File: src/rtl/spi_cmd_pkg.sv
// Shared definitions for the SPI command controller: parser states and opcodes.
package spi_cmd_pkg;

  typedef enum logic [2:0] {
    IDLE    = 3'd0,
    REG_IDX = 3'd1,
    REG_VAL = 3'd2,
    ADDR_HI = 3'd3,
    ADDR_LO = 3'd4,
    DATA    = 3'd5,
    DISCARD = 3'd6
  } state_e;

  localparam logic [7:0] OP_REG_WR = 8'h01;
  localparam logic [7:0] OP_MEM_WR = 8'h02;

endpackage

File: src/rtl/spi_cmd_wbuf.sv
// Memory write port: one outstanding request plus a one-byte holding buffer.
// Ports:
//   Clk, Reset        clock, synchronous active-high reset
//   wr_i, addr_i,     byte to write and its address (one-cycle strobe)
//   data_i
//   mem_ack_i         memory accepts when mem_req_o && mem_ack_i
//   mem_req_o, mem_addr_o, mem_data_o   registered request, stable until accepted
//   full_c_o          a wr_i this cycle would be dropped (request stalled, buffer full)
//   req_next_c_o      next-cycle value of mem_req_o
module spi_cmd_wbuf #(
  parameter int unsigned ADDR_W = 16
) (
  input  logic              Clk,
  input  logic              Reset,
  input  logic              wr_i,
  input  logic [ADDR_W-1:0] addr_i,
  input  logic [7:0]        data_i,
  input  logic              mem_ack_i,
  output logic              mem_req_o,
  output logic [ADDR_W-1:0] mem_addr_o,
  output logic [7:0]        mem_data_o,
  output logic              full_c_o,
  output logic              req_next_c_o
);

  logic              req_q, req_d;
  logic [ADDR_W-1:0] addr_q, addr_d;
  logic [7:0]        data_q, data_d;
  logic              buf_v_q, buf_v_d;
  logic [ADDR_W-1:0] buf_addr_q, buf_addr_d;
  logic [7:0]        buf_data_q, buf_data_d;
  logic              accept;

  assign accept = req_q & mem_ack_i;

  // Output slot refills from the buffer first so byte order is preserved.
  always_comb begin
    req_d      = req_q;
    addr_d     = addr_q;
    data_d     = data_q;
    buf_v_d    = buf_v_q;
    buf_addr_d = buf_addr_q;
    buf_data_d = buf_data_q;
    if (!req_q || accept) begin
      if (buf_v_q) begin
        req_d      = 1'b1;
        addr_d     = buf_addr_q;
        data_d     = buf_data_q;
        buf_v_d    = wr_i;
        buf_addr_d = addr_i;
        buf_data_d = data_i;
      end else if (wr_i) begin
        req_d  = 1'b1;
        addr_d = addr_i;
        data_d = data_i;
      end else begin
        req_d = 1'b0;
      end
    end else if (wr_i && !buf_v_q) begin
      buf_v_d    = 1'b1;
      buf_addr_d = addr_i;
      buf_data_d = data_i;
    end
  end

  always_ff @(posedge Clk) begin
    if (Reset) begin
      req_q      <= 1'b0;
      addr_q     <= '0;
      data_q     <= '0;
      buf_v_q    <= 1'b0;
      buf_addr_q <= '0;
      buf_data_q <= '0;
    end else begin
      req_q      <= req_d;
      addr_q     <= addr_d;
      data_q     <= data_d;
      buf_v_q    <= buf_v_d;
      buf_addr_q <= buf_addr_d;
      buf_data_q <= buf_data_d;
    end
  end

  assign mem_req_o    = req_q;
  assign mem_addr_o   = addr_q;
  assign mem_data_o   = data_q;
  assign full_c_o     = req_q & buf_v_q & ~mem_ack_i;
  assign req_next_c_o = req_d;

endmodule

File: src/rtl/spi_cmd_ctrl.sv
// SPI command parser: register writes (0x01) and memory burst writes (0x02).
// Ports:
//   Clk, Reset            clock, synchronous active-high reset
//   ByteValid, ByteIn     received SPI byte strobe and value
//   CSel                  chip select (high = frame inactive)
//   MemReq/MemAck, MemAddr, MemData   memory write handshake
//   RegWe, RegAddr, RegData           one-cycle register write strobe
//   Busy                  parser active or memory write outstanding
//   Error                 sticky; cleared by a new frame with a legal opcode
// Build option: define SPI_CMD_AUTOINC_EN to advance the memory address after
// every write; otherwise every data byte goes to the same address.
module spi_cmd_ctrl
  import spi_cmd_pkg::*;
#(
  parameter int unsigned ADDR_W = 16,
  parameter int unsigned REG_N  = 8
) (
  input  logic              Clk,
  input  logic              Reset,
  input  logic              ByteValid,
  input  logic [7:0]        ByteIn,
  input  logic              CSel,
  output logic              MemReq,
  input  logic              MemAck,
  output logic [ADDR_W-1:0] MemAddr,
  output logic [7:0]        MemData,
  output logic              RegWe,
  output logic [3:0]        RegAddr,
  output logic [7:0]        RegData,
  output logic              Busy,
  output logic              Error
);

  localparam logic [4:0] IDX_LIM = 5'(REG_N);

  state_e            state_q, state_d;
  logic              error_q, error_d;
  logic              reg_we_q, reg_we_d;
  logic [3:0]        reg_addr_q, reg_addr_d;
  logic [7:0]        reg_data_q, reg_data_d;
  logic [3:0]        idx_q, idx_d;
  logic [7:0]        hi_q, hi_d;
  logic [ADDR_W-1:0] addr_q, addr_d;
  logic              busy_q;
  logic              byte_ok;
  logic              wr_c;
  logic              full_c;
  logic              req_next_c;

  assign byte_ok = ByteValid & ~CSel;

  // Next-state and field capture; CSel high always returns to IDLE.
  always_comb begin
    state_d    = state_q;
    error_d    = error_q;
    reg_we_d   = 1'b0;
    reg_addr_d = reg_addr_q;
    reg_data_d = reg_data_q;
    idx_d      = idx_q;
    hi_d       = hi_q;
    addr_d     = addr_q;
    wr_c       = 1'b0;
    if (CSel) begin
      state_d = IDLE;
    end else if (byte_ok) begin
      case (state_q)
        IDLE: begin
          if (ByteIn == OP_REG_WR) begin
            state_d = REG_IDX;
            error_d = 1'b0;
          end else if (ByteIn == OP_MEM_WR) begin
            state_d = ADDR_HI;
            error_d = 1'b0;
          end else begin
            state_d = DISCARD;
            error_d = 1'b1;
          end
        end
        REG_IDX: begin
          if ({1'b0, ByteIn[3:0]} >= IDX_LIM) begin
            state_d = DISCARD;
            error_d = 1'b1;
          end else begin
            idx_d   = ByteIn[3:0];
            state_d = REG_VAL;
          end
        end
        REG_VAL: begin
          reg_we_d   = 1'b1;
          reg_addr_d = idx_q;
          reg_data_d = ByteIn;
          state_d    = DISCARD;
        end
        ADDR_HI: begin
          hi_d    = ByteIn;
          state_d = ADDR_LO;
        end
        ADDR_LO: begin
          addr_d  = ADDR_W'({hi_q, ByteIn});
          state_d = DATA;
        end
        DATA: begin
          wr_c = 1'b1;
          // Address advances only for bytes the write port actually takes.
          if (full_c) begin
            error_d = 1'b1;
          end else begin
`ifdef SPI_CMD_AUTOINC_EN
            addr_d = addr_q + ADDR_W'(1);
`else
            addr_d = addr_q;
`endif
          end
        end
        default: state_d = state_q;
      endcase
    end
  end

  always_ff @(posedge Clk) begin
    if (Reset) begin
      state_q    <= IDLE;
      error_q    <= 1'b0;
      reg_we_q   <= 1'b0;
      reg_addr_q <= '0;
      reg_data_q <= '0;
      idx_q      <= '0;
      hi_q       <= '0;
      addr_q     <= '0;
      busy_q     <= 1'b0;
    end else begin
      state_q    <= state_d;
      error_q    <= error_d;
      reg_we_q   <= reg_we_d;
      reg_addr_q <= reg_addr_d;
      reg_data_q <= reg_data_d;
      idx_q      <= idx_d;
      hi_q       <= hi_d;
      addr_q     <= addr_d;
      busy_q     <= (state_d != IDLE) | req_next_c;
    end
  end

  spi_cmd_wbuf #(.ADDR_W(ADDR_W)) u_wbuf (
    .Clk          (Clk),
    .Reset        (Reset),
    .wr_i         (wr_c),
    .addr_i       (addr_q),
    .data_i       (ByteIn),
    .mem_ack_i    (MemAck),
    .mem_req_o    (MemReq),
    .mem_addr_o   (MemAddr),
    .mem_data_o   (MemData),
    .full_c_o     (full_c),
    .req_next_c_o (req_next_c)
  );

  assign RegWe   = reg_we_q;
  assign RegAddr = reg_addr_q;
  assign RegData = reg_data_q;
  assign Busy    = busy_q;
  assign Error   = error_q;

endmodule

File: config.mk
export PLATFORM = asap7
export DESIGN_NAME = spi_cmd_ctrl
export DESIGN_NICKNAME = d
export VERILOG_FILES = /design/src/rtl/spi_cmd_pkg.sv /design/src/rtl/spi_cmd_wbuf.sv /design/src/rtl/spi_cmd_ctrl.sv
export SDC_FILE = /design/constraint.sdc
export NUM_CORES = 1
export LEC_CHECK = 0
export BUFFER_PORTS_ARGS = -buffer_cell BUFx2_ASAP7_75t_R
export CORE_MARGIN = 1.5
export CORE_UTILIZATION = 40
export CORNER = BC
export CTS_CLUSTER_SIZE = 8
export DETAILED_ROUTE_END_ITERATION = 10
export PLACE_DENSITY = 0.63
export SLEW_MARGIN = 30
export SYNTH_ARGS = -nofsm -noshare
export SYNTH_HDL_FRONTEND = slang
export SYNTH_HIERARCHICAL = 1
export SYNTH_MINIMUM_KEEP_SIZE = 0
export SYNTH_SLANG_ARGS = --single-unit
export TNS_END_PERCENT = 100
File: constraint.sdc
# times in ps, capacitances in fF
create_clock -name Clk -period 240 [get_ports Clk]
set_clock_uncertainty 5 [all_clocks]
set_input_delay 24 -clock Clk [delete_from_list [all_inputs] [get_ports Clk]]
set_output_delay 24 -clock Clk [all_outputs]
set_load 1 [all_outputs]
==> results of run 1 <==
-- state kept, by name, summed over array words and instances, names as in the netlist, 3 cells and up --
name / cells
u_wbuf/mem_addr_o: 16
u_wbuf/buf_data_q: 8
u_wbuf/mem_data_o: 8
addr_q: 16
u_wbuf/buf_addr_q: 16
idx_q: 4
RegAddr: 4
state_q: 3
hi_q: 8
RegData: 8
-- power by group through the flow --
stage	Combinational (mW)	Clock, mW	Sequential, mW
after CTS	0.0692	0.399	0.616
final	0.0692	0.393	0.616
after detailed placement	0.0664	0	0.640
after global placement	0.0661	0	0.640
after floorplan	0.0470	0	0.640
after global routing	0.0733	0.416	0.616
-- layout make-up --
| class | instances | share of cell area [%] |
|---|---|---|
| inverters | 102 | 6.484 |
| clock inverters | 1 | 0.1053 |
| clock buffers | 14 | 2.674 |
| well taps | 90 | 3.789 |
| repair buffers | 70 | 7.832 |
| multi-input cells | 246 | 38.69 |
| flip-flops and latches | 96 | 40.42 |
-- worst reg2reg max path, stage delays in order (launching register included) --
cell	delay, ps
DFFHQNx1	48
INVx1	16
AND4x1	31
INVx1	11
OR3x2	32
NAND2x2	34
OA211x2	32
-- layer usage --
metal	GRT usage, %	vias up
M1	-	1686
M2	13.84	2235
M3	9.923	198
M4	3.153	25
M5	1.155	0
M6	0	0
M7	0	-
-- per-stage QoR --
| step | util (%) | power (mW) | hold slack, ps | instance area [um2] |
|---|---|---|---|---|
| 2_1_floorplan | - | 0.6869 | 15.40 | 62.49 |
| 3_3_place_gp | 44.04 | 0.7062 | 35.14 | 66.75 |
| 3_5_place_dp | 44.04 | 0.7065 | 35.06 | 66.75 |
| 4_1_cts | 45.65 | 1.085 | 0.07912 | 69.18 |
| 5_1_grt | 45.70 | 1.105 | 4.003 | 69.26 |
| 6_report | 45.70 | 1.078 | 6.523 | 69.26 |
-- cell usage in the layout (no fill, tap or decap), types with 3 or more instances in the layout --
cell type / netlist / routed
AND2x2: 4 / 4
AND3x1: 3 / 3
AO21x1: 28 / 28
AOI211x1: 24 / 24
BUFx2: 24 / 62
BUFx3: 6 / 7
BUFx4: 0 / 9
BUFx6f: 4 / 3
DFFHQNx1: 96 / 96
INVx1: 100 / 100
NAND2x1: 69 / 69
NOR2x1: 4 / 4
OA211x2: 90 / 90
OA21x2: 3 / 3
OR3x1: 3 / 3
OR4x1: 5 / 5
-- what timing repair did --
item                       4_1_cts  5_1_grt
hold buffers                     7        1
setup endpoints to repair        0        0
hold endpoints to repair        22        3
-- path summary, 6_finish.rpt --
kind,start,slack (ps),endpoint
min reg2reg,u_wbuf/mem_addr_o[0],35,u_wbuf/mem_addr_o[0]
min,CSel,7,state_q[0]
max,state_q[2],25,u_wbuf/buf_addr_q[4]
max reg2reg,state_q[2],25,u_wbuf/buf_addr_q[4]
-- cells by family (layout without fill, tap and decap cells) --
family | Yosys count | count (layout) | share of synthesized area [%]
DFF | 96 | 96 | 44.80
xor gates and xnor gates | 1 | 1 | 0.2566
and+or+nand+nor | 97 | 97 | 14.14
AOI/OAI and AO/OA | 148 | 148 | 28.49
buffers and inverters | 139 | 187 | 12.32
==> flow_summary.yaml, run 1 <==
detailed_routing:
  wl_mm: 1.117
  wl_m2_um: 511
  m3_length_um: 470
  vias: 4144
  topRoutingLayerUsed: "M5"
  drt_iter0_markers: 144
  routed_via_density: 6.695
  dr_wl_m4_um: 114
  antenna_left: 0
  routedWlPerCell_um: 1.805
  drc_errors: 0
  firstDrtPassIters: 4
layout:
  layout-drive-gt1-share_pct: 36.11
  fillers: 762
  num-nets-final: 538
  finalNonFillerCells: 619
  regArea_um2: 27.99
  multi_input_area_um2: 26.80
  area_growth_pct: 10.83
  diodes: 0
power_and_ir_drop:
  power.switching_uw: 242.1
  pwr-share-clk_pct: 36.5
  swShare_pct: 22.45
  power_frac_comb_pct: 6.4
  p_leak_nw: 43.98
  p_int_uw: 836.0
  power_density_nw_per_um2: 15570
  ir_drop_mv: 4.524
  p_seq_share_pct: 57.1
synth:
  synth_most_common_cell: "INVx1"
  yosysWarnings: 33
  synth-seq-cells: 96
  syn-instance-count: 481
  ys.flop_type: "DFFHQNx1"
  netlist.area_leader.share_pct: 44.80
  synthTopCellsByCount: "INVx1 (100), DFFHQNx1 (96), OA211x2 (90), NAND2x1 (69), AO21x1 (28)"
  syn_avg_cell_area_um2: 0.1299
  synth-async-reset-ratio_pct: 0
  synth_fp_nets: 494
  synth_sequential_area_ratio_pct: 44.80
  yosysUniqueCellTypes: 29
  synth.cell_area_um2: 62.49
  yosys-top-cells-area: "DFFHQNx1 (45%), OA211x2 (17%), NAND2x1 (9.7%), INVx1 (7.0%), AOI211x1 (6.7%)"
  synth_top_cell_by_area: "DFFHQNx1"
global_route:
  grt_use_total_pct: 5.718
  grt_overflow: 0
  grt_start_max_net_pins: 51
  grt_pass1_wl_mm: 1.809
  grt_pass1_vias: 3704
place:
  pre_cts_slack_ps: 9.423
  place.detailed.hpwl_um: 754.4
  place_congestion: 0.5218
  port_buffers: 52
  dp.cells: 596
timing:
  report.final.slew_viol_count: 0
  finalSetupViolCount: 0
  tightest_slew_ps: 108.8
  period_minus_slack_ps: 215.3
  fmax_ghz: 4.644
  tns_ps: 0
  min_period_over_period_pct: 89.72
  rsz0062_at_grt: "false"
  setup_ws_ps: 24.68
  max_slew_margin_pct: 65.99
  hold_viol_final: 0
die:
  fp.coreArea_um2: 151.6
  die-area_um2: 240.2
  rows: 45
  die_h_um: 15.50
  die-width_um: 15.50
  start_util_pct: 41.23
  ioPinCount: 53
clock_tree:
  h-tree-depth: 3
  ctsResizeCount: 0
  clock_sinks: 96
  cts.path.max_buffers: 2
  cts_tree: "done"
  cts_made_buffers: 9
  clock_latency_ps: 48
  clk_pin_slew_ps: 22
  cts_root_buf: "BUFx4"
  postCtsSetupRepairBufs: 0
setup_path:
  crit_type: "flip-flop to flip-flop"
  crit_buf_inv: 2
  worstSetupEndpointType: "flip-flop"
  cp_slowest_cell: "DFFHQNx1"
  critPathMostFrequentCell: "INVx1"
  cp.arrival_ps: 250
  reg2reg_depth: 6
  crit_cells: 6
  slowest_delay_ps: 48
  cp-start-kind: "flip-flop"
  crit_family: "simple AND/OR/NAND/NOR gates"
  path_max_fanout: 24
  crit_chain: "INVx1 -> AND4x1 -> INVx1 -> OR3x2 -> NAND2x2 -> OA211x2"
  required_ps: 275
worst_hold_path:
  min_path_cells: 3
  hp-class: "primary input to flip-flop"
run_status:
  status: "finished, final reports clean"
job:
  maxCapViolCount: 0
(Power assumes the default switching activity.)
==> run 2, diff against run 1 <==
==> constraint.sdc (replaced) <==
# times in ps, capacitances in fF
create_clock -name Clk -period 240 [get_ports Clk]
set_clock_uncertainty 5 [all_clocks]
set_input_delay 48 -clock Clk [delete_from_list [all_inputs] [get_ports Clk]]
set_output_delay 48 -clock Clk [all_outputs]
set_load 1 [all_outputs]
==> run 2 against run 1 <==
Effect of this change: first-iteration DRC count is 9.7% lower; power hardly changed; sequential power hardly changed; flip-flop and latch count stayed put; routed wire length is 1.2% lower; cell area hardly changed; clock-buffer cell count is 2 lower; critical path type unchanged; largest power group unchanged.
==> flow_summary.yaml, run 2 (same netlist as run 1, synthesis figures left out) <==
clock_tree:
  ctsHoldBuffers: 0
  clk_pin_slew_ps: 22
  postCtsSetupRepairBufs: 0
  ctsResizeCount: 0
  cts_root_buf: "BUFx4"
  clock_latency_ps: 49
  cts_made_buffers: 9
  clock_sinks: 96
  h-tree-depth: 3
  cts.path.max_buffers: 2
  cts_tree: "done"
die:
  die-width_um: 15.50
  die_h_um: 15.50
  rows: 45
  ioPinCount: 53
  fp.coreArea_um2: 151.6
  start_util_pct: 41.23
  die-area_um2: 240.2
timing:
  hold_viol_final: 0
  fmax_ghz: 4.610
  hold_ws_ps: 21.20
  report.final.slew_viol_count: 0
  tightest_slew_ps: 111.0
  rsz0062_at_grt: "false"
  min_period_over_period_pct: 90.38
  finalSetupViolCount: 0
  tns_ps: 0
  period_minus_slack_ps: 216.9
  max_slew_margin_pct: 65.31
layout:
  fillers: 776
  finalNonFillerCells: 616
  layout_common_cells: "INVx1 (100), DFFHQNx1 (96), OA211x2 (90)"
  diodes: 0
  mostFrequentLayoutCell: "INVx1"
  fin_area_um2: 69.23
  area_growth_pct: 10.78
  layout-drive-gt1-share_pct: 35.74
  num-nets-final: 535
detailed_routing:
  routed_via_density: 6.567
  dr_wl_m4_um: 117
  wl_mm: 1.104
  drc_errors: 0
  m3_length_um: 462
  routedWlPerCell_um: 1.792
  firstDrtPassIters: 6
  wl_m2_um: 504
  vias: 4045
  drt_iter0_markers: 130
  antenna_left: 0
place:
  placed_cell_area_um2: 67.30
  place.detailed.hpwl_um: 748.2
  port_buffers: 52
  dp.cells: 601
  place_congestion: 0.5212
setup_path:
  critPathMostFrequentCell: "INVx1"
  cp_slowest_cell: "DFFHQNx1"
  slowest_delay_ps: 48
  worstSetupEndpointType: "flip-flop"
  cp.arrival_ps: 253
  crit_buf_inv: 2
  required_ps: 276
  crit_chain: "INVx1 -> AND4x1 -> INVx1 -> OR3x2 -> NAND2x2 -> OA211x2"
  crit_type: "flip-flop to flip-flop"
  cp-start-kind: "flip-flop"
  crit_family: "simple AND/OR/NAND/NOR gates"
  path_max_fanout: 24
global_route:
  grt_overflow: 0
  grt_start_max_net_pins: 51
  grt_pass1_vias: 3721
  grt_use_total_pct: 5.705
  grt_pass1_wl_mm: 1.831
power_and_ir_drop:
  fin_total_pwr_mw: 1.079
  power_density_nw_per_um2: 15590
  ir_drop_mv: 4.473
  p_leak_nw: 44.46
run_status:
  status: "finished, final reports clean"
worst_hold_path:
  hp-class: "primary input to flip-flop"
job:
  maxCapViolCount: 0
==> run 2: changes by cell type in the layout (fill, tap and decap cells not counted), sizes merged <==
cell,delta
BUF,-5
INV,+2
==> run 2: final cells by class <==
type	count	area [um2]	area share (%)
well taps	90	2.624	3.791
repair buffers	67	5.395	7.793
flip-flops and latches	96	27.99	40.44
inverters	102	4.491	6.487
clock inverters	3	0.2624	0.3791
multi-input cells	246	26.80	38.71
clock buffers	12	1.662	2.401
==> run 2: through the flow <==
step	setup WS (ps)	utilization (%)
5_1_grt	16.85	45.68
2_1_floorplan	18.83	-
3_5_place_dp	-0.3977	44.41
6_report	23.10	45.68
4_1_cts	27.31	45.68
3_3_place_gp	1.642	44.41
==> run 2: metal layers <==
| metal | share of wire, % | GRT usage [%] |
|---|---|---|
| M2 | 46 | 13.88 |
| M3 | 42 | 9.812 |
| M4 | 11 | 3.201 |
| M5 | 1.6 | 1.122 |
| M6 | 0 | 0 |
| M7 | 0 | 0 |
==> run 2: worst reg2reg max path, delay by kind of cell (launching register included) <==
family | cells | stage delay [ps]
compound gates | 1 | 38
buf+inv | 2 | 26
flops | 1 | 48
simple gates | 3 | 92
==> run 2: path summary, 6_finish.rpt <==
check                             from                    end  slack (ps)  cells past startpoint
setup / recovery            state_q[2]  u_wbuf/buf_addr_q[10]          23                      6
hold reg to reg   u_wbuf/mem_data_o[7]   u_wbuf/mem_data_o[7]          35                      1
setup reg to reg            state_q[2]  u_wbuf/buf_addr_q[10]          23                      6
hold / removal               ByteIn[4]             RegData[4]          21                      2
==> run 2: power by group <==
part	internal, mW	switching (mW)	leakage [nW]	total [mW]
Combinational	0.0291	0.0387	27.0	0.0678
Sequential	0.610	0.00543	15.8	0.615
Clock	0.187	0.209	1.61	0.396
Total	0.826	0.253	44.5	1.08
==> run 3, diff against run 2 <==
- clock period: 240 -> 260 ps (I/O delays scaled with it)
==> run 3 against run 2 <==
Effect of this change: sequential share of layout area increased by 0.30 points; critical path depth unchanged; combinational power decreased by 9.6%; clock power is 10% lower; clock-buffer cell count rose by 1; flip-flop and latch count stayed put; cell area down 0.74%; first-iteration DRC count is 23% lower; power fell by 8.8%; sequential power down 7.5%; routed wire length up 1.2%; critical endpoint is now u_wbuf/buf_addr_q[8].
==> flow_summary.yaml, run 3 (same netlist as run 1, synthesis figures left out) <==
setup_path:
  cp.arrival_ps: 272
  reg2reg_depth: 6
  cp-start-kind: "flip-flop"
  worstSetupEndpointType: "flip-flop"
  required_ps: 296
  path_max_fanout: 24
  r2r-start: "state_q[0]"
  r2r_setup_slack_ps: 24
  r2r_end: "u_wbuf/buf_addr_q[8]"
  crit_type: "flip-flop to flip-flop"
global_route:
  grt_start_max_net_pins: 51
  grt_pass1_vias: 3796
  grt_pass1_wl_mm: 1.822
  grt_use_total_pct: 5.700
  grt_overflow: 0
clock_tree:
  ctsResizeCount: 0
  postCtsSetupRepairBufs: 0
  cts_root_buf: "BUFx4"
  cts.path.max_buffers: 2
  clock_sinks: 96
  cts_tree: "done"
  ctsHoldBuffers: 0
  h-tree-depth: 3
  clk_pin_slew_ps: 21
  clock_latency_ps: 49
  cts_made_buffers: 9
worst_hold_path:
  hp-class: "primary input to flip-flop"
  min_path_cells: 2
  hold_path.startpoint: "ByteIn[4]"
  whs_endpoint: "addr_q[4]"
detailed_routing:
  wl_m2_um: 497
  dr_wl_m4_um: 117
  m3_length_um: 480
  antenna_left: 0
  drt_iter0_markers: 100
  drc_errors: 0
  routedWlPerCell_um: 1.825
  routed_via_density: 6.693
  firstDrtPassIters: 4
  vias: 4096
  wl_mm: 1.117
timing:
  tightest_slew_ps: 115.9
  report.final.slew_viol_count: 0
  min_period_over_period_pct: 90.80
  period_minus_slack_ps: 236.1
  tns_ps: 0
  fmax_ghz: 4.236
  rsz0062_at_grt: "false"
  max_slew_margin_pct: 63.78
  finalSetupViolCount: 0
  hold_viol_final: 0
die:
  die-width_um: 15.50
  die-area_um2: 240.2
  fp.coreArea_um2: 151.6
  start_util_pct: 41.23
  die_h_um: 15.50
  rows: 45
  ioPinCount: 53
place:
  port_buffers: 52
  place.detailed.hpwl_um: 757.1
  placed_cell_area_um2: 66.81
  place_congestion: 0.5161
job:
  maxCapViolCount: 0
layout:
  layout-drive-gt1-share_pct: 35.25
  diodes: 0
  area_growth_pct: 9.962
  mostFrequentLayoutCell: "INVx1"
  num-nets-final: 530
  fin_area_um2: 68.72
  fillers: 722
  layout_common_cells: "INVx1 (100), DFFHQNx1 (96), OA211x2 (90)"
power_and_ir_drop:
  power_density_nw_per_um2: 14330
  p_leak_nw: 43.67
  ir_drop_mv: 4.411
run_status:
  status: "finished, final reports clean"
[run 3: how the worst max path moves through the flow]
stage	start	endpoint	slack (ps)
6_report	state_q[0]	u_wbuf/buf_addr_q[8]	24
5_1_grt	state_q[0]	u_wbuf/buf_addr_q[9]	21
4_1_cts	state_q[0]	u_wbuf/buf_data_q[7]	29
3_5_place_dp	CSel	u_wbuf/buf_data_q[7]	6
3_3_place_gp	CSel	u_wbuf/buf_addr_q[14]	10
2_1_floorplan	CSel	u_wbuf/buf_data_q[2]	35
[run 3: worst max-delay path: stages, from the launching register on]
cell,delay [ps]
DFFHQNx1,57
INVx2,21
AND4x1,32
INVx1,10
OR3x2,33
NAND2x2,32
OA211x2,29
[run 3: routing by layer]
metal	track usage, %	up-vias	share of wire, %
M1	-	1671	-
M2	13.55	2200	44
M3	10.12	204	43
M4	2.878	21	10
M5	1.389	0	2.1
M6	0	0	0
M7	0	-	0
[run 3: cell type report]
class | instances | area, um2 | area share (%)
multi-input cells | 246 | 26.80 | 39.00
inverters | 102 | 4.491 | 6.535
clock inverters | 3 | 0.2479 | 0.3607
well taps | 90 | 2.624 | 3.819
flip-flops and latches | 96 | 27.99 | 40.74
clock buffers | 13 | 1.662 | 2.419
repair buffers | 62 | 4.899 | 7.129
[run 3: per-stage QoR]
stage | setup slack [ps] | hold slack [ps] | instances | utilization (%) | total power, mW
floorplan | 34.83 | 34.04 | 481 | - | 0.6340
global route | 20.71 | 23.10 | 612 | 45.34 | 1.010
CTS | 28.86 | 23.32 | 612 | 45.34 | 0.9920
global placement | 10.21 | 35.15 | 596 | 44.08 | 0.6520
finish | 23.92 | 25.53 | 612 | 45.34 | 0.9847
detailed placement | 5.647 | 35.43 | 596 | 44.08 | 0.6525
[run 3: where the power goes]
| part | leakage, nW | switching [mW] | internal (mW) | total, mW |
|---|---|---|---|---|
| registers | 15.8 | 0.00534 | 0.563 | 0.569 |
| clock network | 1.54 | 0.190 | 0.164 | 0.355 |
| logic | 26.3 | 0.0355 | 0.0258 | 0.0613 |
| total | 43.7 | 0.231 | 0.753 | 0.985 |
